The PDK used here is IHP SG13G2 with a modified .lib file: the timing, capacitance and power values were changed, while the .lef, .gds and wire RC files are unchanged. All results below are for the modified .lib, and differ from what the original PDK gives.

`config.mk`:
```
export PLATFORM = ihp-sg13g2
export DESIGN_NAME = frame_bit_timer
export DESIGN_NICKNAME = d
export VERILOG_FILES = /design/src/rtl/frame_bit_timer_pkg.sv /design/src/rtl/frame_bit_timer_mod_counter.sv /design/src/rtl/frame_bit_timer.sv
export SDC_FILE = /design/constraint.sdc
export NUM_CORES = 1
export LEC_CHECK = 0
export BUFFER_PORTS_ARGS = -buffer_cell sg13g2_buf_2
export CAP_MARGIN = 15
export CORE_AREA = 18 18 81 84
export DETAILED_ROUTE_END_ITERATION = 12
export DIE_AREA = 0 0 99 102
export LIB_FILES = /design/modified/sg13g2_stdcell_typ_1p20V_25C.lib
export SLEW_MARGIN = 20
export SYNTH_ARGS = -nofsm -noshare
export SYNTH_HDL_FRONTEND = slang
export SYNTH_SLANG_ARGS = --single-unit
export TNS_END_PERCENT = 100
```
`constraint.sdc`:
```
create_clock -name clk -period 0.8 [get_ports clk]
set_input_delay 0.08 -clock clk [delete_from_list [all_inputs] [get_ports clk]]
set_output_delay 0.08 -clock clk [all_outputs]
set_load 0.02 [all_outputs]
```
`src/rtl/frame_bit_timer_pkg.sv`:
```
// Shared types and helpers for the frame bit timer.
// Holds the FSM state encoding and the width helpers used to size the
// bit counter and the bit index.
package frame_bit_timer_pkg;

    typedef enum logic [1:0] {
        ST_IDLE = 2'd0,
        ST_BIT  = 2'd1,
        ST_GAP  = 2'd2
    } state_t;

    // Bits needed to hold values 0..n-1, never less than one bit.
    function automatic int width_of(input int n);
        return (n <= 2) ? 1 : $clog2(n);
    endfunction

    // Largest of three integers.
    function automatic int max3(input int a, input int b, input int c);
        int m;
        m = (a > b) ? a : b;
        return (m > c) ? m : c;
    endfunction

endpackage

```
`src/rtl/frame_bit_timer_mod_counter.sv`:
```
// Modulo counter for the frame bit timer.
// Counts 0..last while enabled and wraps to 0 after last; clr has priority
// over en. The terminal value is an input so one counter can serve both the
// bit period and the inter-frame gap.
module mod_counter
    import frame_bit_timer_pkg::*;
#(
    parameter int WIDTH = 4
) (
    input  logic             clk,
    input  logic             rst_n,
    input  logic             clr,
    input  logic             en,
    input  logic [WIDTH-1:0] last,
    output logic [WIDTH-1:0] cnt,
    output logic             tc
);

    localparam logic [WIDTH-1:0] ONE = WIDTH'(1);

    logic [WIDTH-1:0] cnt_reg;

    // Count register: clear, wrap at the terminal value, otherwise increment.
    always_ff @(posedge clk or negedge rst_n) begin
        if (!rst_n) begin
            cnt_reg <= '0;
        end else if (clr) begin
            cnt_reg <= '0;
        end else if (en) begin
            if (cnt_reg == last) begin
                cnt_reg <= '0;
            end else begin
                cnt_reg <= cnt_reg + ONE;
            end
        end
    end

    assign cnt = cnt_reg;
    assign tc  = (cnt_reg == last);

endmodule

```
`src/rtl/frame_bit_timer.sv`:
```
// Frame bit timer: on start, produces BITS_PER_FRAME bit periods of
// BIT_CYCLES cycles each, followed by IDLE_CYCLES gap cycles.
// Optional build macro FRAME_BIT_TIMER_AUTO_EN: once started, frames run
// back to back (no IDLE cycle between them) until abort.
// All outputs are decodes of registered state, index and count.
module frame_bit_timer
    import frame_bit_timer_pkg::*;
#(
    parameter int BIT_CYCLES     = 10,
    parameter int BITS_PER_FRAME = 2,
    parameter int IDLE_CYCLES    = 1
) (
    input  logic                                  clk,
    input  logic                                  rst_n,
    input  logic                                  start,
    input  logic                                  abort,
    output logic                                  en,
    output logic                                  bit_tick,
    output logic [width_of(BITS_PER_FRAME)-1:0]   bit_idx,
    output logic                                  busy,
    output logic                                  frame_done
);

    localparam int BW = width_of(BITS_PER_FRAME);
    localparam int CW = width_of(max3(BIT_CYCLES, IDLE_CYCLES, 2));

    localparam logic [CW-1:0] BIT_LAST = CW'(BIT_CYCLES - 1);
    localparam logic [CW-1:0] GAP_LAST = CW'((IDLE_CYCLES > 0) ? IDLE_CYCLES - 1 : 0);
    localparam logic [BW-1:0] IDX_LAST = BW'(BITS_PER_FRAME - 1);
    localparam logic [BW-1:0] IDX_ONE  = BW'(1);

`ifdef FRAME_BIT_TIMER_AUTO_EN
    localparam bit AUTO_EN = 1'b1;
`else
    localparam bit AUTO_EN = 1'b0;
`endif

    // Reject illegal configurations while elaborating.
    if (BIT_CYCLES < 2) begin : g_bad_bit_cycles
        $error("frame_bit_timer: BIT_CYCLES must be >= 2");
    end
    if (BITS_PER_FRAME < 1) begin : g_bad_bits_per_frame
        $error("frame_bit_timer: BITS_PER_FRAME must be >= 1");
    end
    if (IDLE_CYCLES < 0) begin : g_bad_idle_cycles
        $error("frame_bit_timer: IDLE_CYCLES must be >= 0");
    end

    state_t          state_reg;
    state_t          state_next;
    logic [BW-1:0]   bit_idx_reg;
    logic [BW-1:0]   bit_idx_next;

    logic [CW-1:0]   cnt;
    logic [CW-1:0]   cnt_last;
    logic            cnt_tc;
    logic            cnt_clr;
    logic            cnt_en;

    // The counter is held at zero in IDLE so a frame always begins at cnt=0;
    // entering GAP or moving to the next bit relies on its natural wrap.
    assign cnt_clr = abort || (state_reg == ST_IDLE);
    assign cnt_en  = (state_reg != ST_IDLE);

    // Terminal count depends on whether a bit period or the gap is running.
    always_comb begin
        cnt_last = BIT_LAST;
        if (state_reg == ST_GAP) begin
            cnt_last = GAP_LAST;
        end
    end

    mod_counter #(
        .WIDTH (CW)
    ) u_cnt (
        .clk   (clk),
        .rst_n (rst_n),
        .clr   (cnt_clr),
        .en    (cnt_en),
        .last  (cnt_last),
        .cnt   (cnt),
        .tc    (cnt_tc)
    );

    // State and bit index registers.
    always_ff @(posedge clk or negedge rst_n) begin
        if (!rst_n) begin
            state_reg   <= ST_IDLE;
            bit_idx_reg <= '0;
        end else begin
            state_reg   <= state_next;
            bit_idx_reg <= bit_idx_next;
        end
    end

    // Next-state and bit index logic; abort overrides everything.
    always_comb begin
        state_next   = state_reg;
        bit_idx_next = bit_idx_reg;
        if (abort) begin
            state_next   = ST_IDLE;
            bit_idx_next = '0;
        end else begin
            case (state_reg)
                ST_IDLE: begin
                    bit_idx_next = '0;
                    if (start) begin
                        state_next = ST_BIT;
                    end
                end
                ST_BIT: begin
                    if (cnt_tc) begin
                        if (bit_idx_reg != IDX_LAST) begin
                            bit_idx_next = bit_idx_reg + IDX_ONE;
                        end else if (IDLE_CYCLES > 0) begin
                            // Index is kept through the gap.
                            state_next = ST_GAP;
                        end else begin
                            bit_idx_next = '0;
                            state_next   = AUTO_EN ? ST_BIT : ST_IDLE;
                        end
                    end
                end
                ST_GAP: begin
                    if (cnt_tc) begin
                        bit_idx_next = '0;
                        state_next   = AUTO_EN ? ST_BIT : ST_IDLE;
                    end
                end
                default: begin
                    state_next   = ST_IDLE;
                    bit_idx_next = '0;
                end
            endcase
        end
    end

    // Output decodes of registered state, index and count only.
    always_comb begin
        en         = (state_reg == ST_BIT);
        busy       = (state_reg != ST_IDLE);
        bit_idx    = bit_idx_reg;
        bit_tick   = (state_reg == ST_BIT) && (cnt == BIT_LAST);
        frame_done = ((state_reg == ST_GAP) && (cnt == GAP_LAST)) ||
                     ((IDLE_CYCLES == 0) && (state_reg == ST_BIT) &&
                      (cnt == BIT_LAST) && (bit_idx_reg == IDX_LAST));
    end

endmodule

```
`ihp-sg13g2_excerpts/config.mk`:
```
# Excerpt of ihp-sg13g2/config.mk
# The design's config.mk overrides what is set with ?=.
export DONT_USE_CELLS += \
sg13g2_lgcp_1 \
sg13g2_sighold \
sg13g2_slgcp_1 \
sg13g2_dfrbp_2
export MIN_ROUTING_LAYER    ?= Metal2
export MAX_ROUTING_LAYER    ?= Metal5
```
`ihp-sg13g2_excerpts/tech.lef`:
```
# Excerpt of ihp-sg13g2/lef/sg13g2_tech.lef
LAYER Metal2
  TYPE ROUTING ;
  DIRECTION VERTICAL ;
  PITCH 0.48 ;
  WIDTH 0.20 ;
END Metal2
LAYER Metal3
  TYPE ROUTING ;
  DIRECTION HORIZONTAL ;
  PITCH 0.42 ;
  WIDTH 0.20 ;
END Metal3
LAYER Metal4
  TYPE ROUTING ;
  DIRECTION VERTICAL ;
  PITCH 0.48 ;
  WIDTH 0.20 ;
END Metal4
LAYER Metal5
  TYPE ROUTING ;
  DIRECTION HORIZONTAL ;
  PITCH 0.42 ;
  WIDTH 0.20 ;
END Metal5
# Excerpt of ihp-sg13g2/lef/sg13g2_stdcell.lef
SITE CoreSite
  CLASS CORE ;
  SIZE 0.48 BY 3.78 ;
END CoreSite
```
`ihp-sg13g2_excerpts/setRC.tcl`:
```
# Excerpt of ihp-sg13g2/setRC.tcl
# Resistance in kohm and capacitance in pF, per um of wire. Final timing uses extracted values instead.
set_layer_rc -layer Metal2 -resistance 2.53519E-03 -capacitance 1.69121E-04
set_layer_rc -layer Metal3 -resistance 1.54329E-03 -capacitance 1.82832E-04
set_layer_rc -layer Metal4 -resistance 6.31424E-04 -capacitance 1.66454E-04
set_layer_rc -layer Metal5 -resistance 6.84051E-04 -capacitance 8.57431E-05
set_wire_rc -signal -resistance 2.07259E-03 -capacitance 1.73072E-04
set_wire_rc -clock -resistance 2.48603E-03 -capacitance 1.44812E-04
```
`ihp-sg13g2_excerpts/modified/cells.lib`:
```
/* Modified .lib (not the original IHP SG13G2 values) */
/* Excerpt of the modified library that the flow read. Cells: for some kinds of gate, the type with
   the most instances after synthesis (run 1). Some cells of the worst setup path after synthesis
   (run 1) are included. Delay tables are given for some arcs of that path, cut to the rows and
   columns near its slews and loads. Where several tables fit an arc's edges, the slowest sets its
   delay; tables that set no delay on this path are left out. Further tables are examples, with
   their first few index points only. Other cells, attributes and tables are omitted. */
/* /design/modified/sg13g2_stdcell_typ_1p20V_25C.lib (modified) */
library (sg13g2_stdcell_typ_1p20V_25C) {
  delay_model : table_lookup;
  capacitive_load_unit (1,pf);
  leakage_power_unit : "1pW";
  time_unit : "1ns";
  voltage_unit : "1V";
  nom_voltage : 1.2;
  power_lut_template (POWER_7x7ds1) {
    variable_1 : input_transition_time;
    variable_2 : total_output_net_capacitance;
  }
  lu_table_template (TIMING_DELAY_7x7ds1) {
    variable_1 : input_net_transition;
    variable_2 : total_output_net_capacitance;
  }
  power_lut_template (passive_POWER_7x1ds1) {
    variable_1 : input_transition_time;
  }
  cell (sg13g2_a21o_1) {
    area : 12.7008;
    cell_leakage_power : 90.2287;
    pin (X) {
      direction : "output";
      function : "((A1*A2)+B1)";
      timing () {
        related_pin : "A1";
        timing_sense : positive_unate;
        timing_type : combinational;
        when : "!B1";
        cell_rise (TIMING_DELAY_7x7ds1) {
          index_1 ("0.0186, 0.0966");
          index_2 ("0.001, 0.0234");
          values ( \
            "0.0581535, 0.109051", \
            "0.083983, 0.13497" \
          );
        }
      }
      internal_power () {
        related_pin : "B1";
        rise_power (POWER_7x7ds1) {
          index_1 ("0.0186, 0.0966");
          index_2 ("0.001, 0.0234");
          values ( \
            "0.00577273, 0.00615709", \
            "0.00544388, 0.00577009" \
          );
        }
      }
    }
    pin (A1) {
      direction : "input";
      capacitance : 0.00239147;
      rise_capacitance : 0.00238478;
      fall_capacitance : 0.00239817;
    }
    pin (A2) {
      direction : "input";
      capacitance : 0.00247046;
      rise_capacitance : 0.00250922;
      fall_capacitance : 0.00243169;
    }
    pin (B1) {
      direction : "input";
      capacitance : 0.00231583;
      rise_capacitance : 0.00237244;
      fall_capacitance : 0.00225923;
    }
  }
  cell (sg13g2_and2_1) {
    area : 9.072;
    cell_leakage_power : 71.5572;
    pin (X) {
      direction : "output";
      function : "(A*B)";
    }
    pin (A) {
      direction : "input";
      capacitance : 0.00175437;
      rise_capacitance : 0.00175562;
      fall_capacitance : 0.00175311;
    }
    pin (B) {
      direction : "input";
      capacitance : 0.00174992;
      rise_capacitance : 0.00178675;
      fall_capacitance : 0.00171309;
    }
  }
  cell (sg13g2_and3_1) {
    area : 12.7008;
    pin (X) {
      direction : "output";
      function : "(A*B*C)";
      timing () {
        related_pin : "A";
        timing_sense : positive_unate;
        timing_type : combinational;
        cell_rise (TIMING_DELAY_7x7ds1) {
          index_1 ("0.0186, 0.0966, 0.174");
          index_2 ("0.001, 0.0234");
          values ( \
            "0.0494452, 0.0910294", \
            "0.066935, 0.1088", \
            "0.079667, 0.122376" \
          );
        }
      }
    }
    pin (A) {
      direction : "input";
      capacitance : 0.00174965;
      rise_capacitance : 0.00174473;
      fall_capacitance : 0.00175455;
    }
    pin (B) {
      direction : "input";
      capacitance : 0.00173494;
      rise_capacitance : 0.00176401;
      fall_capacitance : 0.00170588;
    }
    pin (C) {
      direction : "input";
      capacitance : 0.00174051;
      rise_capacitance : 0.00177786;
      fall_capacitance : 0.00170316;
    }
  }
  cell (sg13g2_dfrbpq_1) {
    area : 48.9888;
    cell_leakage_power : 418.623;
    pin (Q) {
      direction : "output";
      function : "IQ";
      timing () {
        related_pin : "CLK";
        timing_sense : non_unate;
        timing_type : rising_edge;
        cell_rise (TIMING_DELAY_7x7ds1) {
          index_1 ("0.0186, 0.0966");
          index_2 ("0.001, 0.0234, 0.039");
          values ( \
            "0.0859716, 0.121856, 0.14568", \
            "0.106636, 0.142836, 0.166724" \
          );
        }
      }
    }
    pin (CLK) {
      direction : "input";
      capacitance : 0.00188338;
      rise_capacitance : 0.00201916;
      fall_capacitance : 0.00172498;
      internal_power () {
        rise_power (passive_POWER_7x1ds1) {
          index_1 ("0.0186, 0.0966, 0.174");
          values ( \
            "0.0171225, 0.0165238, 0.0165647" \
          );
        }
      }
    }
    pin (D) {
      direction : "input";
      capacitance : 0.000965342;
      rise_capacitance : 0.00095848;
      fall_capacitance : 0.00097221;
    }
    pin (RESET_B) {
      direction : "input";
      capacitance : 0.00345893;
      rise_capacitance : 0.00346568;
      fall_capacitance : 0.0034533;
    }
    ff (IQ,IQN) {
      clear : "RESET_B'";
      clocked_on : "CLK";
      next_state : "D";
    }
  }
  cell (sg13g2_inv_1) {
    area : 5.4432;
    cell_leakage_power : 52.2927;
    pin (Y) {
      direction : "output";
      function : "!(A)";
      timing () {
        related_pin : "A";
        timing_sense : negative_unate;
        timing_type : combinational;
        cell_rise (TIMING_DELAY_7x7ds1) {
          index_1 ("0.0186, 0.0966, 0.174");
          index_2 ("0.001, 0.0234");
          values ( \
            "0.0121332, 0.0500892", \
            "0.0235017, 0.0751536", \
            "0.029181, 0.0950077" \
          );
        }
      }
    }
    pin (A) {
      direction : "input";
      capacitance : 0.00229396;
      rise_capacitance : 0.00233536;
      fall_capacitance : 0.00225257;
    }
  }
  cell (sg13g2_nand4_1) {
    area : 10.8864;
    cell_leakage_power : 72.3417;
    pin (Y) {
      direction : "output";
      function : "!(A*B*C*D)";
      timing () {
        related_pin : "A";
        timing_sense : negative_unate;
        timing_type : combinational;
        cell_rise (TIMING_DELAY_7x7ds1) {
          index_1 ("0.0186, 0.0966, 0.174");
          index_2 ("0.001, 0.0234");
          values ( \
            "0.0160801, 0.0535439", \
            "0.0309899, 0.0790588", \
            "0.0383922, 0.0994056" \
          );
        }
      }
      internal_power () {
        related_pin : "D";
        rise_power (POWER_7x7ds1) {
          index_1 ("0.0186, 0.0966");
          index_2 ("0.001, 0.0234");
          values ( \
            "0.00371835, 0.00365863", \
            "0.00339622, 0.00352609" \
          );
        }
      }
    }
    pin (A) {
      direction : "input";
      capacitance : 0.00255522;
      rise_capacitance : 0.0025832;
      fall_capacitance : 0.00252723;
    }
    pin (B) {
      direction : "input";
      capacitance : 0.0026792;
      rise_capacitance : 0.00276521;
      fall_capacitance : 0.00259318;
    }
    pin (C) {
      direction : "input";
      capacitance : 0.00269587;
      rise_capacitance : 0.00279319;
      fall_capacitance : 0.00259855;
    }
    pin (D) {
      direction : "input";
      capacitance : 0.00266941;
      rise_capacitance : 0.00277793;
      fall_capacitance : 0.0025609;
    }
  }
  cell (sg13g2_nor2b_1) {
    area : 9.072;
    cell_leakage_power : 67.7342;
    pin (Y) {
      direction : "output";
      function : "!(A+!B_N)";
    }
    pin (A) {
      direction : "input";
      capacitance : 0.00216338;
      rise_capacitance : 0.00221806;
      fall_capacitance : 0.00210869;
    }
    pin (B_N) {
      direction : "input";
      capacitance : 0.00167679;
      rise_capacitance : 0.00169914;
      fall_capacitance : 0.00165445;
    }
  }
  cell (sg13g2_nor2b_2) {
    area : 12.7008;
    pin (Y) {
      direction : "output";
      function : "!(A+!B_N)";
      timing () {
        related_pin : "B_N";
        timing_sense : positive_unate;
        timing_type : combinational;
        cell_rise (TIMING_DELAY_7x7ds1) {
          index_1 ("0.0186, 0.0966, 0.174");
          index_2 ("0.001, 0.0468");
          values ( \
            "0.0581324, 0.158347", \
            "0.0862722, 0.186574", \
            "0.104954, 0.205843" \
          );
        }
      }
    }
    pin (A) {
      direction : "input";
      capacitance : 0.00419702;
      rise_capacitance : 0.00431271;
      fall_capacitance : 0.00408134;
    }
    pin (B_N) {
      direction : "input";
      capacitance : 0.00198355;
      rise_capacitance : 0.00201651;
      fall_capacitance : 0.00195058;
    }
  }
  cell (sg13g2_o21ai_1) {
    area : 9.072;
    cell_leakage_power : 58.2544;
    pin (Y) {
      direction : "output";
      function : "!((A1+A2)*B1)";
      timing () {
        related_pin : "A1";
        timing_sense : negative_unate;
        timing_type : combinational;
        cell_rise (TIMING_DELAY_7x7ds1) {
          index_1 ("0.0186, 0.0966");
          index_2 ("0.001, 0.0234, 0.039");
          values ( \
            "0.0441154, 0.147594, 0.218449", \
            "0.0629299, 0.168981, 0.240024" \
          );
        }
      }
    }
    pin (A1) {
      direction : "input";
      capacitance : 0.00259609;
      rise_capacitance : 0.00266742;
      fall_capacitance : 0.00252477;
    }
    pin (A2) {
      direction : "input";
      capacitance : 0.00257226;
      rise_capacitance : 0.00271621;
      fall_capacitance : 0.00242832;
    }
    pin (B1) {
      direction : "input";
      capacitance : 0.00247142;
      rise_capacitance : 0.00254071;
      fall_capacitance : 0.00240212;
    }
  }
  cell (sg13g2_or2_2) {
    area : 10.8864;
    cell_leakage_power : 90.7843;
    pin (X) {
      direction : "output";
      function : "(A+B)";
      timing () {
        related_pin : "A";
        timing_sense : positive_unate;
        timing_type : combinational;
        cell_rise (TIMING_DELAY_7x7ds1) {
          index_1 ("0.0186, 0.0966");
          index_2 ("0.001, 0.0468");
          values ( \
            "0.0426095, 0.0884397", \
            "0.0691981, 0.11552" \
          );
        }
      }
    }
    pin (A) {
      direction : "input";
      capacitance : 0.00189119;
      rise_capacitance : 0.00188216;
      fall_capacitance : 0.00190022;
    }
    pin (B) {
      direction : "input";
      capacitance : 0.0017584;
      rise_capacitance : 0.00179874;
      fall_capacitance : 0.00171804;
    }
  }
  cell (sg13g2_xnor2_1) {
    area : 14.5152;
    cell_leakage_power : 155.814;
    pin (Y) {
      direction : "output";
      function : "!(A^B)";
      timing () {
        related_pin : "A";
        timing_sense : non_unate;
        timing_type : combinational;
        cell_rise (TIMING_DELAY_7x7ds1) {
          index_1 ("0.0186, 0.0966, 0.174");
          index_2 ("0.001, 0.0234, 0.039");
          values ( \
            "0.0391652, 0.134219, 0.19897", \
            "0.0589952, 0.15738, 0.222393", \
            "0.071314, 0.177384, 0.242959" \
          );
        }
      }
    }
    pin (A) {
      direction : "input";
      capacitance : 0.00444121;
      rise_capacitance : 0.00446743;
      fall_capacitance : 0.00441499;
    }
    pin (B) {
      direction : "input";
      capacitance : 0.00401976;
      rise_capacitance : 0.00403659;
      fall_capacitance : 0.00400294;
    }
  }
}
```
Results with the modified .lib:
Use of the excerpt's cells after synthesis (run 1)
Instances and area: dfrbpq_1 (number 7, area 342.9 um^2); a21o_1 (number 3, area 38.1 um^2); nand4_1 (number 3, area 32.7 um^2); nor2b_1 (number 3, area 27.2 um^2); and2_1 (number 2, area 18.1 um^2); inv_1 (number 2, area 10.9 um^2); xnor2_1 (number 1, area 14.5 um^2); and3_1 (number 1, area 12.7 um^2); nor2b_2 (number 1, area 12.7 um^2); or2_2 (number 1, area 10.9 um^2); o21ai_1 (number 1, area 9.1 um^2); other types (10) (number 19, area 186.9 um^2); total (number 44, area 716.7 um^2).

Slew, load and delay along the worst setup path after synthesis (run 1)
No wires, ideal clock.

Kind: reg2reg. Clock arrival at the launching flip-flop: 0.0000 ns.

Arcs: dfrbpq_1 (timing arc CLK to Q, transitions rise to rise, input slew 0.0000 ns, load 0.0119 pF, cell delay 0.0985 ns, output arrival 0.0985 ns); nor2b_2 (timing arc B_N to Y, transitions rise to rise, input slew 0.0325 ns, load 0.0271 pF, cell delay 0.1203 ns, output arrival 0.2188 ns); and3_1 (timing arc A to X, transitions rise to rise, input slew 0.0949 ns, load 0.0224 pF, cell delay 0.1065 ns, output arrival 0.3253 ns); a21o_1 (timing arc A1 to X, transitions rise to rise, input slew 0.0583 ns, load 0.0010 pF, cell delay 0.0712 ns, output arrival 0.3965 ns).

Data arrival time: 0.3965 ns. Data required time: 0.7372 ns. Path slack: 0.3407 ns.

Results with the modified .lib:
==> impl_metrics.py, run 1 <==
metrics = {
    "timing": {
        "whs_ps": 82.63,
        "skew_ps": 4.672,
        "slew_headroom_pct": 96.04,
        "max_freq_mhz": 1892,
        "period_share_pct": 66.06,
        "rsz0062_at_grt": "false",
        "finalCriticalPeriod_ps": 528.5,
        "maxSlewViolCount": 0,
        "finalSetupTns_ps": 0,
        "tightest_slew_ps": 99.20,
        "hold_viol": 0,
        "setup_violations": 0,
        "drv_fanout": 0,
    },
    "power_and_ir_drop": {
        "vdd.ir_drop.worst_mv": 4.790,
        "power_density_nw_per_um2": 1219,
        "leakage_nw": 94.23,
    },
    "synth": {
        "synth_area_sq_um": 716.7,
        "synth_top_area_cell": "dfrbpq_1",
        "yosys-top-cells-area": "dfrbpq_1 (48%), a21o_1 (5.3%), nand4_1 (4.6%), nand2b_1 (3.8%), nor2b_1 (3.8%)",
        "yosysSeqAreaShare_pct": 47.85,
        "ys_ff_latch": 7,
        "synth_compound_area_share_pct": 9.114,
        "synthSimpleGateAreaFrac_pct": 39.49,
        "synthFlopType": "dfrbpq_1",
        "ys_types": 21,
        "synth_top_area_share_pct": 47.85,
        "synthCells": 44,
        "avgSynthCellArea_sq_um": 16.29,
        "synth_comb_area_leader": "simple AND/OR/NAND/NOR gates",
        "synthXorXnorAreaFrac_pct": 2.025,
        "ys_warn_count": 1,
        "synthMuxAreaShare_pct": 0,
        "syn-num-nets": 48,
        "synth_most_common_cell": "dfrbpq_1",
    },
    "worst_hold_path": {
        "hold_class": "in -> reg",
        "holdPathStages": 2,
        "hold_end": "state_reg[0]",
        "min_from": "abort",
    },
    "placement": {
        "post-dp-hpwl_microns": 1020,
        "place_congestion": 0.4513,
        "dp.cells": 52,
        "port_buffers": 8,
    },
    "clock_tree": {
        "cts_tree": "built",
        "htree_levels": 1,
        "numCtsBuffers": 3,
        "post-cts-setup-buffer-count": 0,
        "cts.clk_slew.worst_paths_ps": 30,
        "ctsHoldBuffers": 0,
        "clk_path_buf_depth": 2,
        "clock_latency_ps": 90,
        "clock-sinks": 7,
        "post_cts_resized": 0,
        "root_buffer": "buf_2",
    },
    "grt": {
        "track_usage_pct": 2.201,
        "antenna_found_initial": 0,
        "grt_first_pass_wirelength_microns": 2282,
        "grt_max_degree": 9,
        "grt_overflow": 0,
        "grt_pass1_vias": 371,
    },
    "route": {
        "dr.pass1.iters": 4,
        "viasPerCell": 6.304,
        "drc": 0,
        "num_vias": 353,
        "wirelength_microns": 1312,
        "drt-initial-drc-count": 22,
        "wl_per_cell_microns": 23.43,
        "antenna_left": 0,
    },
    "floorplanning": {
        "taps": 0,
        "die_x_microns": 99,
        "fp.coreArea_sq_um": 4010,
        "num_rows": 17,
        "dieArea_sq_um": 10100,
        "die_h_microns": 102,
        "ios": 9,
        "initial_core_util_pct": 17.87,
    },
    "setup_path": {
        "cp.arrival_ps": 450,
        "worstPathRequired_ps": 720,
        "cp-start-kind": "flop",
        "reg2reg_from": "u_cnt.cnt[1]",
        "cp_max_fo": 8,
        "worst_setup_path_end_kind": "primary output",
        "r2r_slack_ps": 380,
        "rr_worst_depth": 3,
        "r2r-end": "state_reg[1]",
        "worstSetupPathType": "reg -> out",
    },
    "final_layout": {
        "drive_above_1_share_pct": 25.00,
        "largest_register_ffs": 4,
        "area_growth_pct": 14.94,
        "nets": 61,
        "fillers": 291,
        "instances_no_fill": 56,
        "antennaDiodeCount": 0,
    },
    "job": {
        "cap_violations": 0,
    },
    "status": {
        "run_status": "finished clean",
    },
}
metrics by stage:
stage | utilization, % | setup slack (ps) | total power [mW] | area (sq um)
after detailed placement | 19.68 | 367.2 | 0.8072 | 789.3
after global routing | 20.54 | 223.6 | 1.043 | 823.7
after CTS | 20.54 | 267.7 | 1.007 | 823.7
after floorplan | - | 340.7 | 0.7843 | 716.7
final | 20.54 | 271.5 | 1.005 | 823.7
after global placement | 19.68 | 380.1 | 0.8067 | 789.3
layer usage:
metal | routed length [microns] | track usage [%] | vias up
Metal1 | - | - | 187
Metal2 | 720 | 5.172 | 163
Metal3 | 588 | 3.753 | 3
Metal4 | 4 | 0 | 0
Metal5 | 0 | 0 | -
worst max-delay path, cell delays in order, from the launching register on:
cell and delay, ps:
dfrbpq_1 120, nor4_2 120, and2_1 60, buf_2 50
cells by family (layout without fill, tap and decap cells):
kind of cell | Yosys count | in the layout
DFF | 7 | 7
and+or+nand+nor | 28 | 28
buffers and inverters | 2 | 14
AOI/OAI and AO/OA | 6 | 6
xor gates and xnor gates | 1 | 1
report_power, final:
group | internal [mW] | switching, mW | total [mW]
sequential | 0.747 | 0.00607 | 0.753
clock | 0.135 | 0.0680 | 0.203
combinational | 0.0286 | 0.0196 | 0.0482
total | 0.911 | 0.0937 | 1.00
layout by cell type (no fill, tap or decap), drive strengths merged:
cell type  netlist  routed
inv              2       2
nor2b            4       4
and4             1       1
or2              1       1
dfrbpq           7       7
nor3             2       2
a21o             3       3
nand3            1       1
xnor2            1       1
a21oi            2       2
and2             2       2
nand2b           3       3
nor4             3       3
and3             1       1
nand3b           1       1
nor2             3       3
nand4            3       3
o21ai            1       1
nand2            3       3
buf              0      12
worst max path at each step:
stage	from	endpoint	slack (ps)	depth (start not counted)
after floorplan	state_reg[0]	state_reg[1]	340	3
after global placement	u_cnt.cnt[1]	frame_done	380	3
after detailed placement	u_cnt.cnt[1]	frame_done	370	3
after CTS	u_cnt.cnt[1]	frame_done	270	3
after global routing	u_cnt.cnt[1]	frame_done	220	3
final	u_cnt.cnt[1]	frame_done	270	3
area by class of cell:
cell class | instances | area [sq um] | share of cell area [%]
Sequential cell | 7 | 342.9 | 41.63
Multi-Input combinational cell | 35 | 362.9 | 44.05
Clock buffer | 4 | 34.47 | 4.185
Inverter | 2 | 10.89 | 1.322
Timing Repair Buffer | 8 | 72.58 | 8.811
Power figures use the tool's default switching activity.
==> inputs of run 2 (changes only) <==
Settings changed: ABC_AREA set to 1.
Results with the modified .lib:
==> impl_metrics.py, run 2 <==
metrics = {
    "grt": {
        "grt_overflow": 0,
        "grt_pass1_vias": 395,
        "antenna_found_initial": 0,
        "grt_first_pass_wirelength_microns": 2354,
        "track_usage_pct": 2.201,
        "grt_max_degree": 8,
    },
    "power_and_ir_drop": {
        "power_density_nw_per_um2": 1508,
        "vdd.ir_drop.worst_mv": 8.793,
        "total_power_mw": 1.346,
        "leakage_nw": 92.65,
    },
    "timing": {
        "tightest_slew_ps": 88.48,
        "finalCriticalPeriod_ps": 494.4,
        "hold_viol": 0,
        "drv_fanout": 0,
        "skew_ps": 1.874,
        "period_share_pct": 61.80,
        "maxSlewViolCount": 0,
        "max_freq_mhz": 2023,
        "setup_violations": 0,
        "rsz0062_at_grt": "false",
        "slew_headroom_pct": 96.47,
        "finalSetupTns_ps": 0,
    },
    "route": {
        "wl_per_cell_microns": 18.19,
        "drc": 0,
        "num_vias": 355,
        "wirelength_microns": 1328,
        "dr.pass1.iters": 4,
        "antenna_left": 0,
        "drt-initial-drc-count": 22,
        "viasPerCell": 4.863,
    },
    "floorplanning": {
        "ios": 9,
        "num_rows": 17,
        "initial_core_util_pct": 19.59,
        "die_x_microns": 99,
        "die_h_microns": 102,
        "dieArea_sq_um": 10100,
        "taps": 0,
        "fp.coreArea_sq_um": 4010,
    },
    "final_layout": {
        "antennaDiodeCount": 0,
        "largest_register_ffs": 4,
        "area_growth_pct": 13.63,
        "fillers": 298,
        "nets": 78,
        "drive_above_1_share_pct": 30.14,
        "final_cell_mix": "inv_1 (11), nand2_1 (11), buf_2 (11)",
    },
    "clock_tree": {
        "clock-sinks": 7,
        "post-cts-setup-buffer-count": 0,
        "clock_latency_ps": 90,
        "post_cts_resized": 0,
        "cts_tree": "built",
        "cts.clk_slew.worst_paths_ps": 20,
        "htree_levels": 1,
        "clk_path_buf_depth": 2,
        "root_buffer": "buf_2",
        "ctsHoldBuffers": 0,
        "numCtsBuffers": 3,
    },
    "placement": {
        "port_buffers": 8,
        "post-dp-hpwl_microns": 1085,
        "place_congestion": 0.4483,
    },
    "synth": {
        "synthFlopType": "dfrbpq_1",
        "ys_types": 16,
        "synth_area_sq_um": 785.6,
        "synth_top_area_cell": "dfrbpq_1",
        "ys_ff_latch": 7,
        "yosysSeqAreaShare_pct": 43.65,
        "synthCells": 61,
        "syn-num-nets": 65,
        "yosys-top-cells-area": "dfrbpq_1 (44%), nand2_1 (10%), nand2_2 (8.3%), inv_1 (7.6%), nand3_1 (6.9%)",
        "avgSynthCellArea_sq_um": 12.88,
        "synth_commonest_cells": "inv_1 (11), nand2_1 (11), dfrbpq_1 (7)",
        "ys_warn_count": 1,
        "synth_top_area_share_pct": 43.65,
    },
    "setup_path": {
        "rr_worst_depth": 8,
        "worst_setup_path_end_kind": "primary output",
        "cp-start-kind": "flop",
        "cp_max_fo": 3,
        "cp.arrival_ps": 410,
        "worstPathRequired_ps": 720,
        "r2r_slack_ps": 360,
        "worstSetupPathType": "reg -> out",
    },
    "status": {
        "run_status": "finished clean",
    },
    "worst_hold_path": {
        "hold_class": "in -> async",
    },
    "job": {
        "cap_violations": 0,
    },
}
==> run 2: critical path: stages, from the launching register on <==
cell and delay [ps]:
dfrbpq_1 110, nand2_1 50, nor4_1 100, buf_2 80
==> run 2: report_power, final <==
part	internal, mW	total, mW	switching [mW]
Clock	0.135	0.201	0.0655
Combinational	0.140	0.289	0.148
Sequential	0.828	0.856	0.0287
Total	1.10	1.35	0.243
==> run 2: final timing paths <==
path                         startpoint      endpoint
max                        u_cnt.cnt[0]      bit_tick
min                               rst_n  u_cnt.cnt[3]
max reg2reg                state_reg[1]  u_cnt.cnt[1]
min reg2reg                     bit_idx       bit_idx
max in group asynchronous         rst_n  u_cnt.cnt[0]
min in group clk                  abort  state_reg[0]
==> run 2: cell families (layout without fill, tap and decap cells) <==
group | Yosys count | after routing | synth area share [%]
and+or+nand+nor | 37 | 37 | 41.34
buffers and inverters | 14 | 26 | 10.85
DFF | 7 | 7 | 43.65
AOI/OAI and AO/OA | 2 | 2 | 2.309
xor gates and xnor gates | 1 | 1 | 1.848
==> run 2: routing by layer <==
metal	part of all wire (%)	wire, microns	GRT usage [%]
Metal5	0	0	0
Metal4	0	0	0
Metal3	41	550	3.047
Metal2	59	777	6.065
==> run 2: cell type report <==
| type | instances | area, sq um | area share (%) |
|---|---|---|---|
| Multi-Input combinational cell | 40 | 357.4 | 40.04 |
| Clock buffer | 4 | 34.47 | 3.862 |
| Sequential cell | 7 | 342.9 | 38.41 |
| Inverter | 14 | 85.28 | 9.553 |
| Timing Repair Buffer | 8 | 72.58 | 8.130 |
==> run 2: per-stage QoR <==
stage          setup slack, ps  cell area, sq um  instances  hold slack (ps)  utilization [%]
3_5_place_dp             362.6             858.2         69            163.1            21.40
4_1_cts                  292.0             892.7         73            117.6            22.26
2_1_floorplan            335.4             785.6         61            133.4                -
3_3_place_gp             370.3             858.2         69            163.0            21.40
5_1_grt                  249.1             892.7         73            116.2            22.26
6_report                 305.6             892.7         73            115.5            22.26
